Note: the PDK is modified. The flow below ran on IHP SG13G2 with a modified .lib file, in which the cells' delays, pin capacitances and power were randomly rescaled. The results are therefore not those of the original IHP SG13G2. The other PDK files (.lef, .gds, wire RC) are unchanged.

==> config.mk <==
export PLATFORM = ihp-sg13g2
export DESIGN_NAME = imem_loader
export DESIGN_NICKNAME = d
export VERILOG_FILES = /design/src/rtl/imem_loader.sv
export SDC_FILE = /design/constraint.sdc
export NUM_CORES = 1
export LEC_CHECK = 0
export BUFFER_PORTS_ARGS = -buffer_cell sg13g2_buf_4
export CAP_MARGIN = 20
export CORE_MARGIN = 18
export CORE_UTILIZATION = 45
export CTS_CLUSTER_DIAMETER = 80
export DETAILED_ROUTE_END_ITERATION = 6
export LIB_FILES = /design/modified/sg13g2_stdcell_typ_1p20V_25C.lib
export PLACE_DENSITY_LB_ADDON = 0.25
export SLEW_MARGIN = 10
export SYNTH_ARGS = -nofsm -noshare
export SYNTH_HDL_FRONTEND = slang
export SYNTH_SLANG_ARGS = --single-unit
==> constraint.sdc <==
create_clock -name clk -period 1.6 [get_ports clk]
set_input_delay 0.08 -clock clk [delete_from_list [all_inputs] [get_ports clk]]
set_output_delay 0.08 -clock clk [all_outputs]
set_load 0.02 [all_outputs]
==> src/rtl/imem_loader.sv <==
// Boot loader: length-prefixed byte stream -> IMEM words; holds the CPU in reset until loaded.
// Optional trailing XOR checksum byte enabled by defining LOADER_CHECKSUM_EN.
module imem_loader #(
    parameter int unsigned im_size   = 16,
    parameter int unsigned word_size = 16
) (
    input  logic                 clk,
    input  logic                 rst_n,
    input  logic [7:0]           in_data,
    input  logic                 in_valid,
    output logic                 in_ready,
    output logic                 imem_we,
    output logic [im_size-1:0]   imem_addr,
    output logic [word_size-1:0] imem_wdata,
    output logic                 cpu_rst,
    input  logic                 load,
    output logic                 done,
    output logic                 error
);

    localparam int unsigned CW = im_size + 1;
    localparam int unsigned LW = (CW > 16) ? CW : 16;
    localparam logic [LW-1:0] MAX_LEN = LW'(1) << im_size;

    typedef enum logic [3:0] {
        S_LEN_HI,
        S_LEN_LO,
        S_WORD_HI,
        S_WORD_LO,
        S_WRITE,
        S_DONE,
        S_ERR
`ifdef LOADER_CHECKSUM_EN
        , S_CSUM
`endif
    } state_t;

    state_t        state;
    logic [7:0]    len_hi;
    logic [7:0]    word_hi;
    logic [CW-1:0] len;
    logic [CW-1:0] count;
    logic [LW-1:0] new_len;
    logic          xfer;
`ifdef LOADER_CHECKSUM_EN
    logic [7:0]    csum;
`endif

    assign new_len = LW'({len_hi, in_data});
    assign xfer    = in_valid & in_ready;

    // Ready is a pure state decode, forced low while reset is asserted.
    always_comb begin
        in_ready = 1'b0;
        case (state)
            S_LEN_HI, S_LEN_LO, S_WORD_HI, S_WORD_LO: in_ready = rst_n;
`ifdef LOADER_CHECKSUM_EN
            S_CSUM:                                   in_ready = rst_n;
`endif
            default:                                  in_ready = 1'b0;
        endcase
    end

    always_ff @(posedge clk) begin
        if (!rst_n) begin
            state      <= S_LEN_HI;
            imem_we    <= 1'b0;
            imem_addr  <= '0;
            imem_wdata <= '0;
            cpu_rst    <= 1'b1;
            done       <= 1'b0;
            error      <= 1'b0;
            len_hi     <= '0;
            word_hi    <= '0;
            len        <= '0;
            count      <= '0;
`ifdef LOADER_CHECKSUM_EN
            csum       <= '0;
`endif
        end else begin
            imem_we <= 1'b0;
`ifdef LOADER_CHECKSUM_EN
            if (xfer && state != S_CSUM) csum <= csum ^ in_data;
`endif
            case (state)
                S_LEN_HI: if (xfer) begin
                    len_hi <= in_data;
                    state  <= S_LEN_LO;
                end
                S_LEN_LO: if (xfer) begin
                    len <= CW'(new_len);
                    if (new_len > MAX_LEN) begin
                        state <= S_ERR;
                        error <= 1'b1;
                    end else if (new_len == '0) begin
`ifdef LOADER_CHECKSUM_EN
                        state   <= S_CSUM;
`else
                        state   <= S_DONE;
                        done    <= 1'b1;
                        cpu_rst <= 1'b0;
`endif
                    end else begin
                        state <= S_WORD_HI;
                    end
                end
                S_WORD_HI: if (xfer) begin
                    word_hi <= in_data;
                    state   <= S_WORD_LO;
                end
                S_WORD_LO: if (xfer) begin
                    imem_we    <= 1'b1;
                    imem_wdata <= word_size'({word_hi, in_data});
                    state      <= S_WRITE;
                end
                // Address wraps to 0 after a full-size load; it is never reused.
                S_WRITE: begin
                    imem_addr <= imem_addr + im_size'(1);
                    count     <= count + CW'(1);
                    if (count + CW'(1) == len) begin
`ifdef LOADER_CHECKSUM_EN
                        state   <= S_CSUM;
`else
                        state   <= S_DONE;
                        done    <= 1'b1;
                        cpu_rst <= 1'b0;
`endif
                    end else begin
                        state <= S_WORD_HI;
                    end
                end
`ifdef LOADER_CHECKSUM_EN
                S_CSUM: if (xfer) begin
                    if (csum == in_data) begin
                        state   <= S_DONE;
                        done    <= 1'b1;
                        cpu_rst <= 1'b0;
                    end else begin
                        state <= S_ERR;
                        error <= 1'b1;
                    end
                end
`endif
                S_DONE, S_ERR: if (load) begin
                    state     <= S_LEN_HI;
                    cpu_rst   <= 1'b1;
                    done      <= 1'b0;
                    error     <= 1'b0;
                    imem_addr <= '0;
                    count     <= '0;
                    len       <= '0;
`ifdef LOADER_CHECKSUM_EN
                    csum      <= '0;
`endif
                end
                default: state <= S_LEN_HI;
            endcase
        end
    end

endmodule

==> ihp-sg13g2_excerpts/config.mk <==
# From ihp-sg13g2/config.mk (excerpt)
# A value set with ?= is a default, which the design's own settings replace.
export DONT_USE_CELLS += \
sg13g2_lgcp_1 \
sg13g2_sighold \
sg13g2_slgcp_1 \
sg13g2_dfrbp_2
export IO_PLACER_V ?= Metal2
export IO_PLACER_H ?= Metal3
export MIN_ROUTING_LAYER    ?= Metal2
export MAX_ROUTING_LAYER    ?= Metal5
==> ihp-sg13g2_excerpts/tech.lef <==
# From ihp-sg13g2/lef/sg13g2_tech.lef (excerpt)
LAYER Metal1
  TYPE ROUTING ;
  DIRECTION HORIZONTAL ;
  PITCH 0.42 ;
  WIDTH 0.16 ;
END Metal1
LAYER Metal2
  TYPE ROUTING ;
  DIRECTION VERTICAL ;
  PITCH 0.48 ;
  WIDTH 0.20 ;
END Metal2
LAYER Metal3
  TYPE ROUTING ;
  DIRECTION HORIZONTAL ;
  PITCH 0.42 ;
  WIDTH 0.20 ;
END Metal3
LAYER Metal4
  TYPE ROUTING ;
  DIRECTION VERTICAL ;
  PITCH 0.48 ;
  WIDTH 0.20 ;
END Metal4
LAYER Metal5
  TYPE ROUTING ;
  DIRECTION HORIZONTAL ;
  PITCH 0.42 ;
  WIDTH 0.20 ;
END Metal5
# From ihp-sg13g2/lef/sg13g2_stdcell.lef (excerpt)
SITE CoreSite
  CLASS CORE ;
  SIZE 0.48 BY 3.78 ;
END CoreSite
==> ihp-sg13g2_excerpts/setRC.tcl <==
# From ihp-sg13g2/setRC.tcl (excerpt)
# Resistance in kohm and capacitance in pF, per um of wire. Final timing uses extracted values instead.
set_layer_rc -layer Metal2 -resistance 2.53519E-03 -capacitance 1.69121E-04
set_layer_rc -layer Metal3 -resistance 1.54329E-03 -capacitance 1.82832E-04
set_layer_rc -layer Metal4 -resistance 6.31424E-04 -capacitance 1.66454E-04
set_layer_rc -layer Metal5 -resistance 6.84051E-04 -capacitance 8.57431E-05
set_wire_rc -signal -resistance 2.07259E-03 -capacitance 1.73072E-04
set_wire_rc -clock -resistance 2.48603E-03 -capacitance 1.44812E-04
==> ihp-sg13g2_excerpts/modified/cells.lib <==
/* modified .lib: these are not the original PDK's values */
/* An excerpt, not the whole library; the values are the modified ones that the flow read. It holds,
   for a selection of cell families, the type with the most total area after synthesis of run 1.
   Some cells of the worst setup path after layout of run 1 are included. Delay tables are given for
   some arcs of that path, cut to the rows and columns near its slews and loads. Where several
   tables fit an arc's edges, the slowest sets its delay; tables that set no delay on this path are
   left out. The other tables are samples, cut to their first index points. Everything else is left
   out. */
/* /design/modified/sg13g2_stdcell_typ_1p20V_25C.lib (modified) */
library (sg13g2_stdcell_typ_1p20V_25C) {
  delay_model : table_lookup;
  capacitive_load_unit (1,pf);
  leakage_power_unit : "1pW";
  time_unit : "1ns";
  voltage_unit : "1V";
  nom_voltage : 1.2;
  power_lut_template (POWER_7x7ds1) {
    variable_1 : input_transition_time;
    variable_2 : total_output_net_capacitance;
  }
  lu_table_template (TIMING_DELAY_7x7ds1) {
    variable_1 : input_net_transition;
    variable_2 : total_output_net_capacitance;
  }
  power_lut_template (passive_POWER_7x1ds1) {
    variable_1 : input_transition_time;
  }
  cell (sg13g2_a21oi_1) {
    area : 9.072;
    cell_leakage_power : 170.571;
    pin (Y) {
      direction : "output";
      function : "!((A1*A2)+B1)";
      max_capacitance : 0.3;
      timing () {
        related_pin : "A1";
        timing_sense : negative_unate;
        timing_type : combinational;
        cell_rise (TIMING_DELAY_7x7ds1) {
          index_1 ("0.0186, 0.0966, 0.174");
          index_2 ("0.001, 0.0234, 0.039");
          values ( \
            "0.0351826, 0.134027, 0.201552", \
            "0.0544859, 0.158371, 0.226214", \
            "0.0650524, 0.178839, 0.247545" \
          );
        }
      }
      internal_power () {
        related_pin : "B1";
        rise_power (POWER_7x7ds1) {
          index_1 ("0.0186, 0.0966, 0.174");
          index_2 ("0.001, 0.0234, 0.039");
          values ( \
            "0.00205045, 0.00245955, 0.00242181", \
            "0.0019961, 0.00223201, 0.00227592", \
            "0.0021369, 0.00216202, 0.00221642" \
          );
        }
      }
    }
    pin (A1) {
      direction : "input";
      capacitance : 0.00262211;
    }
    pin (A2) {
      direction : "input";
      capacitance : 0.00265306;
    }
    pin (B1) {
      direction : "input";
      capacitance : 0.00250411;
    }
  }
  cell (sg13g2_and2_1) {
    area : 9.072;
    cell_leakage_power : 310.999;
    pin (X) {
      direction : "output";
      function : "(A*B)";
      max_capacitance : 0.3;
      timing () {
        related_pin : "A";
        timing_sense : positive_unate;
        timing_type : combinational;
        cell_rise (TIMING_DELAY_7x7ds1) {
          index_1 ("0.0186, 0.0966, 0.174");
          index_2 ("0.001, 0.0234");
          values ( \
            "0.0722643, 0.147239", \
            "0.107351, 0.183387", \
            "0.130376, 0.207313" \
          );
        }
      }
    }
    pin (A) {
      direction : "input";
      capacitance : 0.00244086;
    }
    pin (B) {
      direction : "input";
      capacitance : 0.00243468;
    }
  }
  cell (sg13g2_buf_1) {
    area : 7.2576;
    cell_leakage_power : 140.103;
    pin (X) {
      direction : "output";
      function : "A";
      max_capacitance : 0.3;
      timing () {
        related_pin : "A";
        timing_sense : positive_unate;
        timing_type : combinational;
        cell_rise (TIMING_DELAY_7x7ds1) {
          index_1 ("0.0966, 0.174, 0.3294");
          index_2 ("0.001, 0.0234");
          values ( \
            "0.083804, 0.15072", \
            "0.104826, 0.172487", \
            "0.134237, 0.204731" \
          );
        }
      }
    }
    pin (A) {
      direction : "input";
      capacitance : 0.00233129;
    }
  }
  cell (sg13g2_buf_2) {
    area : 9.072;
    pin (X) {
      direction : "output";
      function : "A";
      max_capacitance : 0.6;
      timing () {
        related_pin : "A";
        timing_sense : positive_unate;
        timing_type : combinational;
        cell_fall (TIMING_DELAY_7x7ds1) {
          index_1 ("0.0186, 0.0966, 0.174");
          index_2 ("0.001, 0.0468");
          values ( \
            "0.0616582, 0.123794", \
            "0.098302, 0.16175", \
            "0.122394, 0.187766" \
          );
        }
      }
    }
    pin (A) {
      direction : "input";
      capacitance : 0.00269784;
    }
  }
  cell (sg13g2_dfrbpq_1) {
    area : 48.9888;
    cell_leakage_power : 673.881;
    pin (Q) {
      direction : "output";
      function : "IQ";
      max_capacitance : 0.3;
      timing () {
        related_pin : "CLK";
        timing_sense : non_unate;
        timing_type : rising_edge;
        cell_rise (TIMING_DELAY_7x7ds1) {
          index_1 ("0.0186, 0.0966");
          index_2 ("0.0234, 0.039");
          values ( \
            "0.172814, 0.2066", \
            "0.202568, 0.236445" \
          );
        }
      }
    }
    pin (CLK) {
      direction : "input";
      capacitance : 0.00196647;
      internal_power () {
        rise_power (passive_POWER_7x1ds1) {
          index_1 ("0.0186, 0.0966");
          values ( \
            "0.00684902, 0.00660951" \
          );
        }
      }
    }
    pin (D) {
      direction : "input";
      capacitance : 0.00100793;
    }
    pin (RESET_B) {
      direction : "input";
      capacitance : 0.00361153;
    }
    ff (IQ,IQN) {
      clear : "RESET_B'";
      clocked_on : "CLK";
      next_state : "D";
    }
  }
  cell (sg13g2_inv_1) {
    area : 5.4432;
    cell_leakage_power : 127.266;
    pin (Y) {
      direction : "output";
      function : "!(A)";
      max_capacitance : 0.3;
      timing () {
        related_pin : "A";
        timing_sense : negative_unate;
        timing_type : combinational;
        cell_rise (TIMING_DELAY_7x7ds1) {
          index_1 ("0.0186, 0.0966, 0.174");
          index_2 ("0.001, 0.0234");
          values ( \
            "0.0259115, 0.10697", \
            "0.0501901, 0.160498", \
            "0.0623187, 0.202898" \
          );
        }
      }
    }
    pin (A) {
      direction : "input";
      capacitance : 0.00272408;
    }
  }
  cell (sg13g2_mux2_1) {
    area : 18.144;
    cell_leakage_power : 305.46;
    pin (X) {
      direction : "output";
      function : "(!S*A0)+(S*A1)";
      max_capacitance : 0.3;
      timing () {
        related_pin : "A0";
        timing_sense : positive_unate;
        timing_type : combinational;
        cell_rise (TIMING_DELAY_7x7ds1) {
          index_1 ("0.0186, 0.0966, 0.174");
          index_2 ("0.001, 0.0234");
          values ( \
            "0.0730967, 0.138437", \
            "0.105955, 0.171603", \
            "0.128315, 0.194789" \
          );
        }
      }
    }
    pin (A0) {
      direction : "input";
      capacitance : 0.00230786;
    }
    pin (A1) {
      direction : "input";
      capacitance : 0.00239423;
    }
    pin (S) {
      direction : "input";
      capacitance : 0.00419176;
    }
  }
  cell (sg13g2_nand2_1) {
    area : 7.2576;
    cell_leakage_power : 105.619;
    pin (Y) {
      direction : "output";
      function : "!(A*B)";
      max_capacitance : 0.3;
      internal_power () {
        related_pin : "B";
        rise_power (POWER_7x7ds1) {
          index_1 ("0.0186, 0.0966, 0.174");
          index_2 ("0.001, 0.0234, 0.039");
          values ( \
            "0.00189897, 0.0020426, 0.00201857", \
            "0.00175046, 0.00191008, 0.00191514", \
            "0.00186371, 0.00185004, 0.00188617" \
          );
        }
      }
    }
    pin (A) {
      direction : "input";
      capacitance : 0.00288593;
    }
    pin (B) {
      direction : "input";
      capacitance : 0.00297812;
    }
  }
  cell (sg13g2_nand2b_1) {
    area : 9.072;
    pin (Y) {
      direction : "output";
      function : "!(!A_N*B)";
      max_capacitance : 0.3;
      timing () {
        related_pin : "A_N";
        timing_sense : positive_unate;
        timing_type : combinational;
        cell_rise (TIMING_DELAY_7x7ds1) {
          index_1 ("0.0186, 0.0966");
          index_2 ("0.001, 0.0234, 0.039");
          values ( \
            "0.0656333, 0.148129, 0.202966", \
            "0.107656, 0.190871, 0.245943" \
          );
        }
      }
    }
    pin (A_N) {
      direction : "input";
      capacitance : 0.00224218;
    }
    pin (B) {
      direction : "input";
      capacitance : 0.00302537;
    }
  }
  cell (sg13g2_nand4_1) {
    area : 10.8864;
    pin (Y) {
      direction : "output";
      function : "!(A*B*C*D)";
      max_capacitance : 0.3;
      timing () {
        related_pin : "D";
        timing_sense : negative_unate;
        timing_type : combinational;
        cell_fall (TIMING_DELAY_7x7ds1) {
          index_1 ("0.0186, 0.0966, 0.174");
          index_2 ("0.001, 0.0234");
          values ( \
            "0.104525, 0.328721", \
            "0.13708, 0.365381", \
            "0.15939, 0.394929" \
          );
        }
      }
    }
    pin (A) {
      direction : "input";
      capacitance : 0.00287103;
    }
    pin (B) {
      direction : "input";
      capacitance : 0.00301034;
    }
    pin (C) {
      direction : "input";
      capacitance : 0.00302907;
    }
    pin (D) {
      direction : "input";
      capacitance : 0.00299934;
    }
  }
  cell (sg13g2_nor2_1) {
    area : 7.2576;
    cell_leakage_power : 184.09;
    pin (Y) {
      direction : "output";
      function : "!(A+B)";
      max_capacitance : 0.3;
    }
    pin (A) {
      direction : "input";
      capacitance : 0.00243254;
    }
    pin (B) {
      direction : "input";
      capacitance : 0.00233525;
    }
  }
  cell (sg13g2_nor4_2) {
    area : 21.7728;
    pin (Y) {
      direction : "output";
      function : "!(A+B+C+D)";
      max_capacitance : 0.6;
      timing () {
        related_pin : "C";
        timing_sense : negative_unate;
        timing_type : combinational;
        cell_rise (TIMING_DELAY_7x7ds1) {
          index_1 ("0.0186, 0.0966, 0.174, 0.3294");
          index_2 ("0.001, 0.0468");
          values ( \
            "0.0667874, 0.267549", \
            "0.0840705, 0.286619", \
            "0.0956884, 0.304349", \
            "0.112352, 0.340276" \
          );
        }
      }
    }
    pin (A) {
      direction : "input";
      capacitance : 0.0046071;
    }
    pin (B) {
      direction : "input";
      capacitance : 0.00457373;
    }
    pin (C) {
      direction : "input";
      capacitance : 0.00453765;
    }
    pin (D) {
      direction : "input";
      capacitance : 0.00442718;
    }
  }
  cell (sg13g2_o21ai_1) {
    area : 9.072;
    cell_leakage_power : 327.998;
    pin (Y) {
      direction : "output";
      function : "!((A1+A2)*B1)";
      max_capacitance : 0.3;
      timing () {
        related_pin : "A1";
        timing_sense : negative_unate;
        timing_type : combinational;
        cell_rise (TIMING_DELAY_7x7ds1) {
          index_1 ("0.0186, 0.0966");
          index_2 ("0.001, 0.0234, 0.039");
          values ( \
            "0.0715204, 0.239281, 0.354153", \
            "0.102023, 0.273954, 0.389129" \
          );
        }
      }
    }
    pin (A1) {
      direction : "input";
      capacitance : 0.00266352;
    }
    pin (A2) {
      direction : "input";
      capacitance : 0.00263907;
    }
    pin (B1) {
      direction : "input";
      capacitance : 0.00253561;
    }
  }
  cell (sg13g2_or3_1) {
    area : 12.7008;
    cell_leakage_power : 229.215;
    pin (X) {
      direction : "output";
      function : "(A+B+C)";
      max_capacitance : 0.3;
      timing () {
        related_pin : "A";
        timing_sense : positive_unate;
        timing_type : combinational;
        cell_rise (TIMING_DELAY_7x7ds1) {
          index_1 ("0.0186, 0.0966, 0.174");
          index_2 ("0.001, 0.0234, 0.039");
          values ( \
            "0.0471262, 0.0965038, 0.128412", \
            "0.0769727, 0.126638, 0.158517", \
            "0.0972645, 0.147727, 0.179579" \
          );
        }
      }
    }
    pin (A) {
      direction : "input";
      capacitance : 0.0022051;
    }
    pin (B) {
      direction : "input";
      capacitance : 0.00214849;
    }
    pin (C) {
      direction : "input";
      capacitance : 0.00204262;
    }
  }
  cell (sg13g2_tiehi) {
    area : 7.2576;
    cell_leakage_power : 151.553;
    pin (L_HI) {
      direction : "output";
      function : "1";
    }
  }
  cell (sg13g2_xnor2_1) {
    area : 14.5152;
    cell_leakage_power : 471.336;
    pin (Y) {
      direction : "output";
      function : "!(A^B)";
      max_capacitance : 0.3;
      timing () {
        related_pin : "A";
        timing_sense : positive_unate;
        timing_type : combinational;
        when : "B";
        cell_rise (TIMING_DELAY_7x7ds1) {
          index_1 ("0.0186, 0.0966, 0.174");
          index_2 ("0.001, 0.0234");
          values ( \
            "0.0605276, 0.116949", \
            "0.0862453, 0.143485", \
            "0.103837, 0.161999" \
          );
        }
      }
    }
    pin (A) {
      direction : "input";
      capacitance : 0.00505961;
    }
    pin (B) {
      direction : "input";
      capacitance : 0.00457948;
    }
  }
}
The following results are with the modified .lib, not the original.
# After elaboration in Yosys (flattened, before gate mapping)
# Cells that the tools add are included.
# W data, S select, Z words.
# totals
reg_bits	90
output_inout_bits	37
inputBits	12
mem_bits_rw	0
mem_bits_ro	0
wordCells	79
latch_bits	0
mem_count	0
# classes
add_sub_neg	2
mux	32
n_shift	0
reduce_logical	16
div_mod_pow	0
eq_ne	16
magnitude_cmp	1
mul	0
n_bitwise	1
# op_table
operator	n
$pmux W17 S2	2
$mux W17	2
$pmux W16 S2	1
$pmux W4 S6	1
$mux W4	5
$ne A2 B2 Y1 const B	9
$add A17 B1 Y17 const B	1
$eq A17 B17 Y1	1
$gt A16 B17 Y1 const B	1
$logic_not A17 Y1	1
$add A16 B1 Y16 const B	1
$mux W16	1
$mux W1	14
$eq A4 B3 Y1 const B	3
$reduce_and A2 Y1	5
$mux W3	3
$eq A4 B2 Y1 const B	2
$pmux W1 S3	2
$reduce_and A6 Y1	1
$reduce_and A5 Y1	1
$eq A4 B1 Y1 const B	1
$logic_not A4 Y1	1
$reduce_and A4 Y1	1
$reduce_bool A2 Y1	2
other kinds (6)	6

# Longest topological paths before layout
# Gate-level depths: netlist of run 1.
# depth
ltp_word	6
ltp_mapped	10

# Least setup slack after synthesis of run 1
# No wires, ideal clock.
# synth_path
path_type	register -> register
start	register count[2]
end	register state[0]
setup_slack_ns	0.233
setup_time_ns	0.101
arrival_ns	1.266
stages_incl_launch_ff	10
t_required_ns	1.499
path_cell_list	dfrbpq_1 > buf_16 > and3_2 > buf_1 > nand4_1 > xnor2_1 > nand4_1 > nor4_2 > nand4_1 > a221oi_1
# synth_via
elab_chain_len	4
# synth_lines
item	line	rtl
start: declaration	42	logic [CW-1:0] count;
start signal: assignment	119	count <= count + CW'(1);
$add A17 B1 Y17	120	if (count + CW'(1) == len) begin
$eq A17 B17 Y1	120	
$mux W3	120	
$pmux W4 S6	85	case (state)
end signal: assignment	88	state <= S_LEN_LO;
end signal: assignment	93	state <= S_ERR;
end signal: assignment	124	state <= S_DONE;
end: declaration	38	state_t state;
# No other way between the ends.
# A chain may end at the register's enable or synchronous reset.

# Worst setup path after layout of run 1
# layout_path
start	register count[8]
end	register done
# layout_via
elab_chain_len	4
# layout_lines
item	line	rtl
$add A17 B1 Y17	120	
$eq A17 B17 Y1	120	
$ne A2 B2 Y1 (no line)	-	
$reduce_and A6 Y1 (no line)	-	
end signal: assignment	100	done <= 1'b1;
end signal: assignment	125	done <= 1'b1;
end signal: assignment	147	done <= 1'b0;
end: declaration	17	output logic done,
# No other way between the ends.

# Use of the excerpt's cells after synthesis of run 1
# synth_cell_usage
lib_cell	n	area_um2
dfrbpq_1	88	4311.0
a21oi_1	70	635.0
nand2_1	76	551.6
nor2_1	53	384.7
o21ai_1	35	317.5
buf_1	35	254.0
xnor2_1	17	246.8
nand2b_1	24	217.7
nand4_1	16	174.2
and2_1	14	127.0
inv_1	12	65.3
nor4_2	3	65.3
buf_2	5	45.4
or3_1	3	38.1
mux2_1	2	36.3
tiehi	1	7.3
types not in the excerpt (18)	110	1387.7
total	564	8864.9

# Cell delays on the worst setup path of the routed design of run 1
# Extracted parasitics: loads include the wires, and delays are computed at the effective capacitance, not at the whole load.
# layout_launch
path_type	register -> register
launch_clk_at_ns	0.3001
# layout_path_arcs
lib_cell	arc	edges	wire_delay_in_ns	in_slew_ns	fanout	output_load_pF	cell_delay_ns	t_out_ns
dfrbpq_1	CLK -> Q	rise -> rise	0.0000	0.0282	6	0.0344	0.1999	0.5001
nand4_1	D -> Y	rise -> fall	0.0006	0.1130	1	0.0048	0.1808	0.6815
buf_2	A -> X	fall -> fall	0.0000	0.1190	4	0.0204	0.1321	0.8136
nor4_2	C -> Y	fall -> rise	0.0005	0.0459	2	0.0124	0.1231	0.9372
xnor2_1	A -> Y	rise -> rise	0.0002	0.1274	1	0.0046	0.1025	1.0398
nand4_1	D -> Y	rise -> fall	0.0000	0.0630	1	0.0060	0.1731	1.2130
nor4_2	C -> Y	fall -> rise	0.0001	0.1443	5	0.0227	0.1889	1.4020
buf_1	A -> X	rise -> rise	0.0005	0.1803	1	0.0050	0.1182	1.5207
nand2b_1	A_N -> Y	rise -> rise	0.0001	0.0362	1	0.0042	0.0869	1.6076
nand3_1	B -> Y	rise -> fall	0.0000	0.0428	1	0.0020	0.0854	1.6931
# layout_capture
arrival_ns	1.6931
t_required_ns	1.7978
setup_slack_ns	0.1046

The following results are with the modified .lib, not the original.
==> results.sh, run 1 <==
export IMPL_outcome="finished, violations left"
export IMPL_violations="max-fanout violations"
export IMPL_min_path_type="input pin to flop"
export IMPL_wl_per_cell_um=22.36
export IMPL_antennaDiodeCount=0
export IMPL_startpoint_type="flop"
export IMPL_synth_area_um2=8865
export IMPL_synth_top_area_frac=0.4863
export IMPL_swShare=0.2003
export IMPL_finalHoldViolCount=0
export IMPL_cts_max_level=4
export IMPL_n_tap_cell=0
export IMPL_max_slew_margin=0.8853
export IMPL_drive_above_1_share=0.1011
export IMPL_finClkSkew_ns=0.004559
export IMPL_cp_cell_sequence="nand4_1 > buf_2 > nor4_2 > xnor2_1 > nand4_1 > nor4_2 > buf_1 > nand2b_1 > nand3_1"
export IMPL_chipWidth_um=176.4
export IMPL_ys_top_cells_by_count="dfrbpq_1, nand2_1, a21oi_1, nor2_1"
export IMPL_synth_seq_cells=88
export IMPL_rr_worst_depth=9
export IMPL_rsz0062_at_grt="false"
export IMPL_grt_pass1_vias=4303
export IMPL_overflow=0
export IMPL_maxSlewViolCount=0
export IMPL_power_leakage_nw=1289
export IMPL_end_kind="flop"
export IMPL_detail_route_antenna_nets=0
export IMPL_drt_iter0_markers=291
export IMPL_yosysMostFrequentCell="dfrbpq_1"
export IMPL_whs_endpoint="count[10]$_SDFFE_PN0P_"
export IMPL_clk_latency_ns=0.30
export IMPL_finalNetCount=758
export IMPL_drt_total_wl_um=16810
export IMPL_seq_power_share=0.504
export IMPL_grt_antenna_before_repair=0
export IMPL_cts_tree="built"
export IMPL_min_delay_start="rst_n"
export IMPL_drt_pre_antenna_iters=4
export IMPL_power_density_nw_per_um2=333.7
export IMPL_synth_top_flop_cell="dfrbpq_1"
export IMPL_cts_buffers=17
export IMPL_ys_warn_count=1
export IMPL_grt_pass1_wl_um=27410
export IMPL_via_per_inst=5.762
export IMPL_combinationalPowerShare=0.043
export IMPL_clkTransAtPathRegs_ns=0.03
export IMPL_rows=36
export IMPL_critPathRequiredTime_ns=1.80
export IMPL_die_area_um2=31100
export IMPL_clk_path_buf_depth=2
export IMPL_core_um2=19010
export IMPL_critPathMaxFanout=6
export IMPL_die_h_um=176.4
export IMPL_avgSynthCellArea_um2=15.72
export IMPL_critPathKind="flop to flop"
export IMPL_r2r_slack_ns=0.10
export IMPL_cp_slowest_stage_delay_ns=0.20
export IMPL_cp_slowest_cell="dfrbpq_1"
export IMPL_holdPathStages=3
export IMPL_synth_area_leaders="dfrbpq_1, a21oi_1, nand2_1, nor2_1, o21ai_1"
export IMPL_drc=0
export IMPL_grt_max_degree=17
export IMPL_period_minus_slack_ns=1.495
export IMPL_switching_power_w=0.0007453
export IMPL_start_util=0.4664
export IMPL_crit_family="simple AND/OR/NAND/NOR gates"
export IMPL_area_delta_synth_final_pct=25.75
export IMPL_path_buf_inv=2
export IMPL_ioPinCount=49
export IMPL_setup_tns_ns=0
export IMPL_worst_endpoint_arrival_ns=1.69
export IMPL_synth_cell_types=34
export IMPL_timing_rr_start="count[8]$_SDFFE_PN0P_"
export IMPL_p_clk_frac=0.452
export IMPL_yosysTopAreaCell="dfrbpq_1"
export IMPL_synthCells=564
export IMPL_gp_congestion=0.4886
export IMPL_maxCapViolations=0
export IMPL_max_freq_mhz=668.7
export IMPL_power_internal_w=0.002974
export IMPL_cts_sinks=88
export IMPL_numPortBuffers=48
export IMPL_worst_slew_pin_slew_ns=0.2876
export IMPL_r2r_end="done$_SDFFE_PN0P_"
export IMPL_drv_fanout=1
export IMPL_ir_worst_vdd_uv=19300
export IMPL_hpwl_um=12910
export IMPL_finalCritPeriodShare=0.9346
export IMPL_vias=4333
export IMPL_root_buffer="buf_8"
export IMPL_hold_slack_ns=0.09335
export IMPL_finalSetupViolations=0
export IMPL_yosysSeqAreaShare=0.4863
export IMPL_grt_use_total=0.07604
worst register-to-register path: stages (launching register included):
cell and delay [ns]:
dfrbpq_1 0.20, nand4_1 0.18, buf_2 0.13, nor4_2 0.12
xnor2_1 0.10, nand4_1 0.17, nor4_2 0.19, buf_1 0.12
nand2b_1 0.09, nand3_1 0.09
power by group through the flow:
stage                     clock (W)  sequential [W]  combinational (W)
final                       0.00168         0.00188           0.000162
after global routing        0.00180         0.00188           0.000185
after CTS                   0.00171         0.00187           0.000158
after detailed placement          0         0.00189           0.000146
after global placement            0         0.00189           0.000143
after floorplan                   0         0.00189          0.0000936
metal layers:
layer / routed length [um] / share of wire / track usage
Metal2: 9080 / 0.54 / 0.2016
Metal5: 0 / 0 / 0
Metal4: 763 / 0.045 / 0.002330
Metal3: 6968 / 0.41 / 0.1111
what timing repair did:
action | 4_1_cts | 5_1_grt
endpoints found under the hold margin | 33 | 0
gates resized for setup | 0 | 2
setup buffers | 0 | 10
hold buffers | 10 | 0
setup endpoints to repair | 0 | 3
sequential cells by signal (all words and copies together) (netlist names):
register and flops:
count 17, imem_addr 16, imem_wdata 16, len 16
len_hi 8, word_hi 8, state 3, cpu_rst 1
done 1, error 1, imem_we 1
cell usage in the layout (no fill, tap or decap), drive strengths merged:
cell / netlist / final
buf: 45 / 136
dfrbpq: 88 / 88
tiehi: 1 / 88
nand2: 76 / 76
a21oi: 70 / 70
nor2: 53 / 53
o21ai: 35 / 35
nand3: 26 / 26
nand2b: 24 / 24
xnor2: 17 / 17
nand4: 16 / 16
and2: 14 / 14
xor2: 12 / 12
inv: 12 / 12
nor3: 12 / 12
dlygate4sd3: 0 / 10
nor4: 10 / 10
a22oi: 8 / 8
a21o: 8 / 8
and3: 8 / 8
nor2b: 6 / 6
a221oi: 5 / 5
and4: 5 / 5
or3: 3 / 3
nand3b: 3 / 3
mux2: 3 / 3
or4: 2 / 2
or2: 2 / 2
stage by stage:
step | utilization | cell area (um^2) | instances | total power (W) | worst slack [ns]
after CTS | 0.5816 | 11060 | 742 | 0.003746 | 0.05741
after floorplan | - | 9497 | 651 | 0.001980 | 0.2327
after global routing | 0.5865 | 11150 | 752 | 0.003861 | 0.01039
after detailed placement | 0.5305 | 10080 | 707 | 0.002037 | 0.07360
after global placement | 0.5305 | 10080 | 707 | 0.002034 | 0.1303
final | 0.5865 | 11150 | 752 | 0.003720 | 0.1046
area by class of cell:
type                       count  area (um^2)
fill                        1022         7860
tie                           88        638.7
clock buffer                  25        807.4
multi-input combinational    418         3997
sequential                    88         4311
timing repair buffer         121         1328
inverter                      12        65.32
cells by family after synthesis:
kind of cell,synth area share
compound gates,0.1369
xor+xnor,0.04748
buf+inv,0.06324
flops,0.4863
mux,0.006345
other cells,0.0008187
simple gates,0.2589
worst max-delay path by stage:
stage | start | to | slack, ns | cells after the start
after detailed placement | count[2]$_SDFFE_PN0P_ | state[0]$_SDFFE_PN0P_ | 0.07 | 7
after global routing | count[2]$_SDFFE_PN0P_ | state[0]$_SDFFE_PN0P_ | 0.01 | 7
final | count[8]$_SDFFE_PN0P_ | done$_SDFFE_PN0P_ | 0.10 | 9
after CTS | count[2]$_SDFFE_PN0P_ | state[0]$_SDFFE_PN0P_ | 0.06 | 8
after global placement | count[2]$_SDFFE_PN0P_ | state[0]$_SDFFE_PN0P_ | 0.13 | 8
after floorplan | count[2]$_SDFFE_PN0P_ | state[0]$_SDFFE_PN0P_ | 0.23 | 9
(Power assumes the default switching activity.)
==> inputs of run 2 (changes only) <==
--- a/config.mk
+++ b/config.mk
@@ -12,8 +12,6 @@
 export CTS_CLUSTER_DIAMETER = 80
 export DETAILED_ROUTE_END_ITERATION = 6
 export LIB_FILES = /design/modified/sg13g2_stdcell_typ_1p20V_25C.lib
-export PLACE_DENSITY_LB_ADDON = 0.25
-export SLEW_MARGIN = 10
 export SYNTH_ARGS = -nofsm -noshare
 export SYNTH_HDL_FRONTEND = slang
 export SYNTH_SLANG_ARGS = --single-unit
The following results are with the modified .lib, not the original.
==> results.sh, run 2 (synthesis gave the netlist of run 1 again) <==
export IMPL_outcome="finished, violations left"
export IMPL_violations="max-fanout violations"
export IMPL_layout_common_cells="tiehi, dfrbpq_1, nand2_1, a21oi_1, buf_1"
export IMPL_largest_register_ffs=17
export IMPL_drt_pre_antenna_iters=4
export IMPL_antennaDiodeCount=0
export IMPL_grt_antenna_before_repair=0
export IMPL_finClkSkew_ns=0.004317
export IMPL_die_h_um=176.4
export IMPL_ir_worst_vdd_uv=7891
export IMPL_cts_buffers=17
export IMPL_numPortBuffers=48
export IMPL_detail_route_antenna_nets=0
export IMPL_gp_congestion=0.4797
export IMPL_critPathKind="flop to flop"
export IMPL_worst_slew_pin_slew_ns=0.4011
export IMPL_finalHoldViolCount=0
export IMPL_hold_slack_ns=0.09315
export IMPL_period_minus_slack_ns=1.492
export IMPL_hpwl_um=12990
export IMPL_die_area_um2=31100
export IMPL_n_tap_cell=0
export IMPL_maxCapViolations=0
export IMPL_drt_iter0_markers=270
export IMPL_chipWidth_um=176.4
export IMPL_end_kind="flop"
export IMPL_finalNetCount=760
export IMPL_grt_pass1_wl_um=27270
export IMPL_drive_above_1_share=0.1061
export IMPL_cts_tree="built"
export IMPL_max_freq_mhz=670.4
export IMPL_startpoint_type="flop"
export IMPL_final_common_cell="tiehi"
export IMPL_critPathMaxFanout=5
export IMPL_wl_per_cell_um=22.55
export IMPL_max_slew_margin=0.8400
export IMPL_power_leakage_nw=1276
export IMPL_clk_path_buf_depth=2
export IMPL_core_um2=19010
export IMPL_final_area_um2=11180
export IMPL_clk_latency_ns=0.30
export IMPL_critPathRequiredTime_ns=1.80
export IMPL_drt_total_wl_um=17000
export IMPL_maxSlewViolCount=0
export IMPL_cts_max_level=4
export IMPL_rsz0062_at_grt="true"
export IMPL_root_buffer="buf_8"
export IMPL_ioPinCount=49
export IMPL_setup_tns_ns=0
export IMPL_place_inst=711
export IMPL_stdcell_count=754
export IMPL_finalCritPeriodShare=0.9323
export IMPL_regMostFlops="count"
export IMPL_cts_sinks=88
export IMPL_drv_fanout=1
export IMPL_finalSetupViolations=0
export IMPL_via_per_inst=5.741
export IMPL_grt_pass1_vias=4350
export IMPL_vias=4329
export IMPL_min_path_type="input pin to flop"
export IMPL_drc=0
export IMPL_rows=36
export IMPL_overflow=0
export IMPL_start_util=0.4664
export IMPL_grt_use_total=0.07565
export IMPL_area_delta_synth_final_pct=26.12
export IMPL_power_density_nw_per_um2=333.0
export IMPL_clkTransAtPathRegs_ns=0.03
export IMPL_worst_endpoint_arrival_ns=1.69
export IMPL_grt_max_degree=17
export IMPL_placed_area_um2=10120
## run 2: cell count changes in the layout (fill, tap and decap cells not counted)
cell / delta
buf_1: -2
buf_2: +2
buf_4: +1
buf_8: +1
dfrbpq_1: -1
dfrbpq_2: +1
nor4_1: +1
nor4_2: -1
## run 2: worst paths after layout
check / endpoint / slack (ns) / startpoint / depth (start not counted)
max: state[0]$_SDFFE_PN0P_ / 0.11 / count[2]$_SDFFE_PN0P_ / 8
min: len_hi[4]$_SDFFE_PN0P_ / 0.09 / rst_n / 3
max reg2reg: state[0]$_SDFFE_PN0P_ / 0.11 / count[2]$_SDFFE_PN0P_ / 8
min reg2reg: error$_SDFFE_PN0P_ / 0.24 / error$_SDFFE_PN0P_ / 1
## run 2: metal layers
layer	up-vias	global-route usage	wire length, um	part of all wire
Metal1	2290	-	-	-
Metal2	1936	0.1963	9338	0.55
Metal3	96	0.1156	7051	0.41
Metal4	7	0	544	0.032
Metal5	-	0	63	0.0037
## run 2: through the flow
step	utilization	power [W]	setup WS (ns)
floorplan	-	0.001980	0.2327
global placement	0.5326	0.002034	0.1253
detailed placement	0.5326	0.002037	0.07924
CTS	0.5837	0.003760	0.05870
global route	0.5882	0.003883	-0.009017
finish	0.5882	0.003724	0.1083
## run 2: power by group
part	internal (W)	switching (W)
registers	0.00186	0.0000127
clock network	0.00105	0.000633
logic	0.0000561	0.000104
## run 2: layout make-up
cell class	count	area [um^2]
clock buffer	25	807.4
fill	1037	7827
inverter	12	65.32
multi-input combinational	418	3986
sequential	88	4313
tie	88	638.7
timing repair buffer	123	1370
## run 2: timing repair
item / CTS / global route
setup buffers: 0 / 8
gates resized for setup: 0 / 4
hold buffers: 10 / 0
setup endpoints to repair: 0 / 3
endpoints found under the hold margin: 34 / 0
## run 2: worst max-delay path, stage by stage, from the launching register on
cell      delay, ns
dfrbpq_2       0.16
buf_8          0.08
and3_2         0.17
nand4_1        0.23
xnor2_1        0.11
nand4_1        0.17
nor4_2         0.20
nand4_1        0.17
a221oi_1       0.11
==> inputs of run 3 (changes only) <==
--- a/config.mk
+++ b/config.mk
@@ -12,6 +12,7 @@
 export CTS_CLUSTER_DIAMETER = 80
 export DETAILED_ROUTE_END_ITERATION = 6
 export LIB_FILES = /design/modified/sg13g2_stdcell_typ_1p20V_25C.lib
+export SETUP_SLACK_MARGIN = 0.15
 export SYNTH_ARGS = -nofsm -noshare
 export SYNTH_HDL_FRONTEND = slang
 export SYNTH_SLANG_ARGS = --single-unit
The following results are with the modified .lib, not the original.
==> results.sh, run 3 (synthesis gave the netlist of run 1 again) <==
export IMPL_outcome="finished, violations left"
export IMPL_violations="max-fanout violations"
export IMPL_critPathMostFrequentCell="nand2b_1"
export IMPL_drc=0
export IMPL_finalCritPeriodShare=0.9163
export IMPL_end_kind="flop"
export IMPL_maxSlewViolCount=0
export IMPL_final_common_cell="tiehi"
export IMPL_r2r_end="cpu_rst$_SDFFE_PN1P_"
export IMPL_holdPathStages=3
export IMPL_drt_iter0_markers=269
export IMPL_n_tap_cell=0
export IMPL_max_slew_margin=0.8386
export IMPL_area_delta_synth_final_pct=28.22
export IMPL_placed_area_um2=10120
export IMPL_critPathMaxFanout=6
export IMPL_timing_rr_start="count[1]$_SDFFE_PN0P_"
export IMPL_min_delay_start="rst_n"
export IMPL_cp_slowest_stage_delay_ns=0.19
export IMPL_grt_pass1_vias=4405
export IMPL_period_minus_slack_ns=1.466
export IMPL_regMostFlops="count"
export IMPL_max_freq_mhz=682.1
export IMPL_power_leakage_nw=1242
export IMPL_clkTransAtPathRegs_ns=0.03
export IMPL_rsz0062_at_grt="true"
export IMPL_whs_endpoint="len_hi[4]$_SDFFE_PN0P_"
export IMPL_grt_use_total=0.07639
export IMPL_final_area_um2=11370
export IMPL_wl_metal2_um=9478
export IMPL_power_density_nw_per_um2=327.9
export IMPL_drive_above_1_share=0.1216
export IMPL_critPathRequiredTime_ns=1.81
export IMPL_detail_route_antenna_nets=0
export IMPL_grt_pass1_wl_um=27560
export IMPL_start_util=0.4664
export IMPL_min_path_type="input pin to flop"
export IMPL_grt_antenna_before_repair=0
export IMPL_ioPinCount=49
export IMPL_die_area_um2=31100
export IMPL_drt_pre_antenna_iters=4
export IMPL_finalNetCount=779
export IMPL_via_per_inst=5.761
export IMPL_finalHoldViolCount=0
export IMPL_rr_worst_depth=9
export IMPL_ir_worst_vdd_uv=8265
export IMPL_chipWidth_um=176.4
export IMPL_rows=36
export IMPL_fillers=1039
export IMPL_wl_per_cell_um=22.36
export IMPL_clk_path_buf_depth=2
export IMPL_metal3WireLength_um=7208
export IMPL_setup_tns_ns=0
export IMPL_root_buffer="buf_8"
export IMPL_finClkSkew_ns=0.005447
export IMPL_cts_buffers=17
export IMPL_cts_sinks=88
export IMPL_gp_congestion=0.4797
export IMPL_drt_total_wl_um=17280
export IMPL_finalSetupViolations=0
export IMPL_cp_cell_sequence="buf_1 > nand2b_1 > mux2_1 > o21ai_1 > nand4_1 > nor4_2 > buf_2 > nand2b_1 > and3_1"
export IMPL_maxCapViolations=0
export IMPL_worst_endpoint_arrival_ns=1.67
export IMPL_layout_common_cells="tiehi, dfrbpq_1, buf_1, nand2_1, a21oi_1"
export IMPL_core_um2=19010
export IMPL_numPortBuffers=48
export IMPL_die_h_um=176.4
export IMPL_final_setup_worst_slack_ns=0.1340
export IMPL_fin_util=0.5980
export IMPL_grt_max_degree=17
export IMPL_vias=4453
export IMPL_cts_tree="built"
export IMPL_metal4_length_um=596
export IMPL_largest_register_ffs=17
export IMPL_antennaDiodeCount=0
export IMPL_clk_latency_ns=0.30
export IMPL_cts_max_level=4
export IMPL_critPathKind="flop to flop"
export IMPL_r2r_slack_ns=0.13
export IMPL_hpwl_um=12990
export IMPL_overflow=0
export IMPL_startpoint_type="flop"
export IMPL_cp_slowest_cell="nand4_1"
export IMPL_worst_slew_pin_slew_ns=0.4047
export IMPL_dr_max_layer_used="Metal4"
export IMPL_drv_fanout=1
export IMPL_pre_cts_slack_ns=0.07924
==> run 3: worst max path at each step <==
stage	from	endpoint	slack, ns	cells after the start
after floorplan	count[2]$_SDFFE_PN0P_	state[0]$_SDFFE_PN0P_	0.23	9
after global placement	count[2]$_SDFFE_PN0P_	state[0]$_SDFFE_PN0P_	0.13	8
after detailed placement	count[10]$_SDFFE_PN0P_	state[0]$_SDFFE_PN0P_	0.08	7
after CTS	count[9]$_SDFFE_PN0P_	cpu_rst$_SDFFE_PN1P_	0.15	8
after global routing	count[2]$_SDFFE_PN0P_	cpu_rst$_SDFFE_PN1P_	0.03	9
final	count[1]$_SDFFE_PN0P_	cpu_rst$_SDFFE_PN1P_	0.13	9
==> run 3: stage by stage <==
step                      hold WS [ns]  total power [W]  std cells
after global routing           0.09391         0.003884        773
after global placement          0.2268         0.002034        711
after detailed placement        0.2346         0.002037        711
after floorplan                 0.1683         0.001980        651
final                          0.09122         0.003727        773
after CTS                      0.07835         0.003760        760
==> run 3: area by class of cell <==
type                    instances  area, um^2  share of cell area
inverters                      12       65.32            0.005746
flip-flops and latches         88        4320              0.3800
multi-input cells             418        4015              0.3532
clock buffers                  25       807.4             0.07103
tie cells                      88       638.7             0.05619
repair buffers                142        1520              0.1338
==> run 3: where the power goes <==
group          switching, W  internal, W
Sequential        0.0000126      0.00186
Combinational      0.000106    0.0000568
Clock              0.000633      0.00105
==> run 3: repair_timing <==
action | 4_1_cts | 5_1_grt
endpoints found under the setup margin | 3 | 7
pin swaps | 6 | 16
endpoints found under the hold margin | 34 | 0
resized for setup | 0 | 16
setup buffers | 14 | 13
hold buffers | 10 | 0
==> run 3: metal layers <==
layer / track usage / vias up
Metal5: 0 / -
Metal4: 0.0004369 / 0
Metal3: 0.1158 / 126
Metal2: 0.1990 / 1999
Metal1: - / 2328
==> run 3: critical path, delay by kind of cell, from the launching register on <==
kind | cells | cell delay (ns)
multiplexers | 1 | 0.12
AND/OR/NAND/NOR | 5 | 0.71
flip-flops | 1 | 0.16
buffers and inverters | 2 | 0.24
AO/OA/AOI/OAI | 1 | 0.14
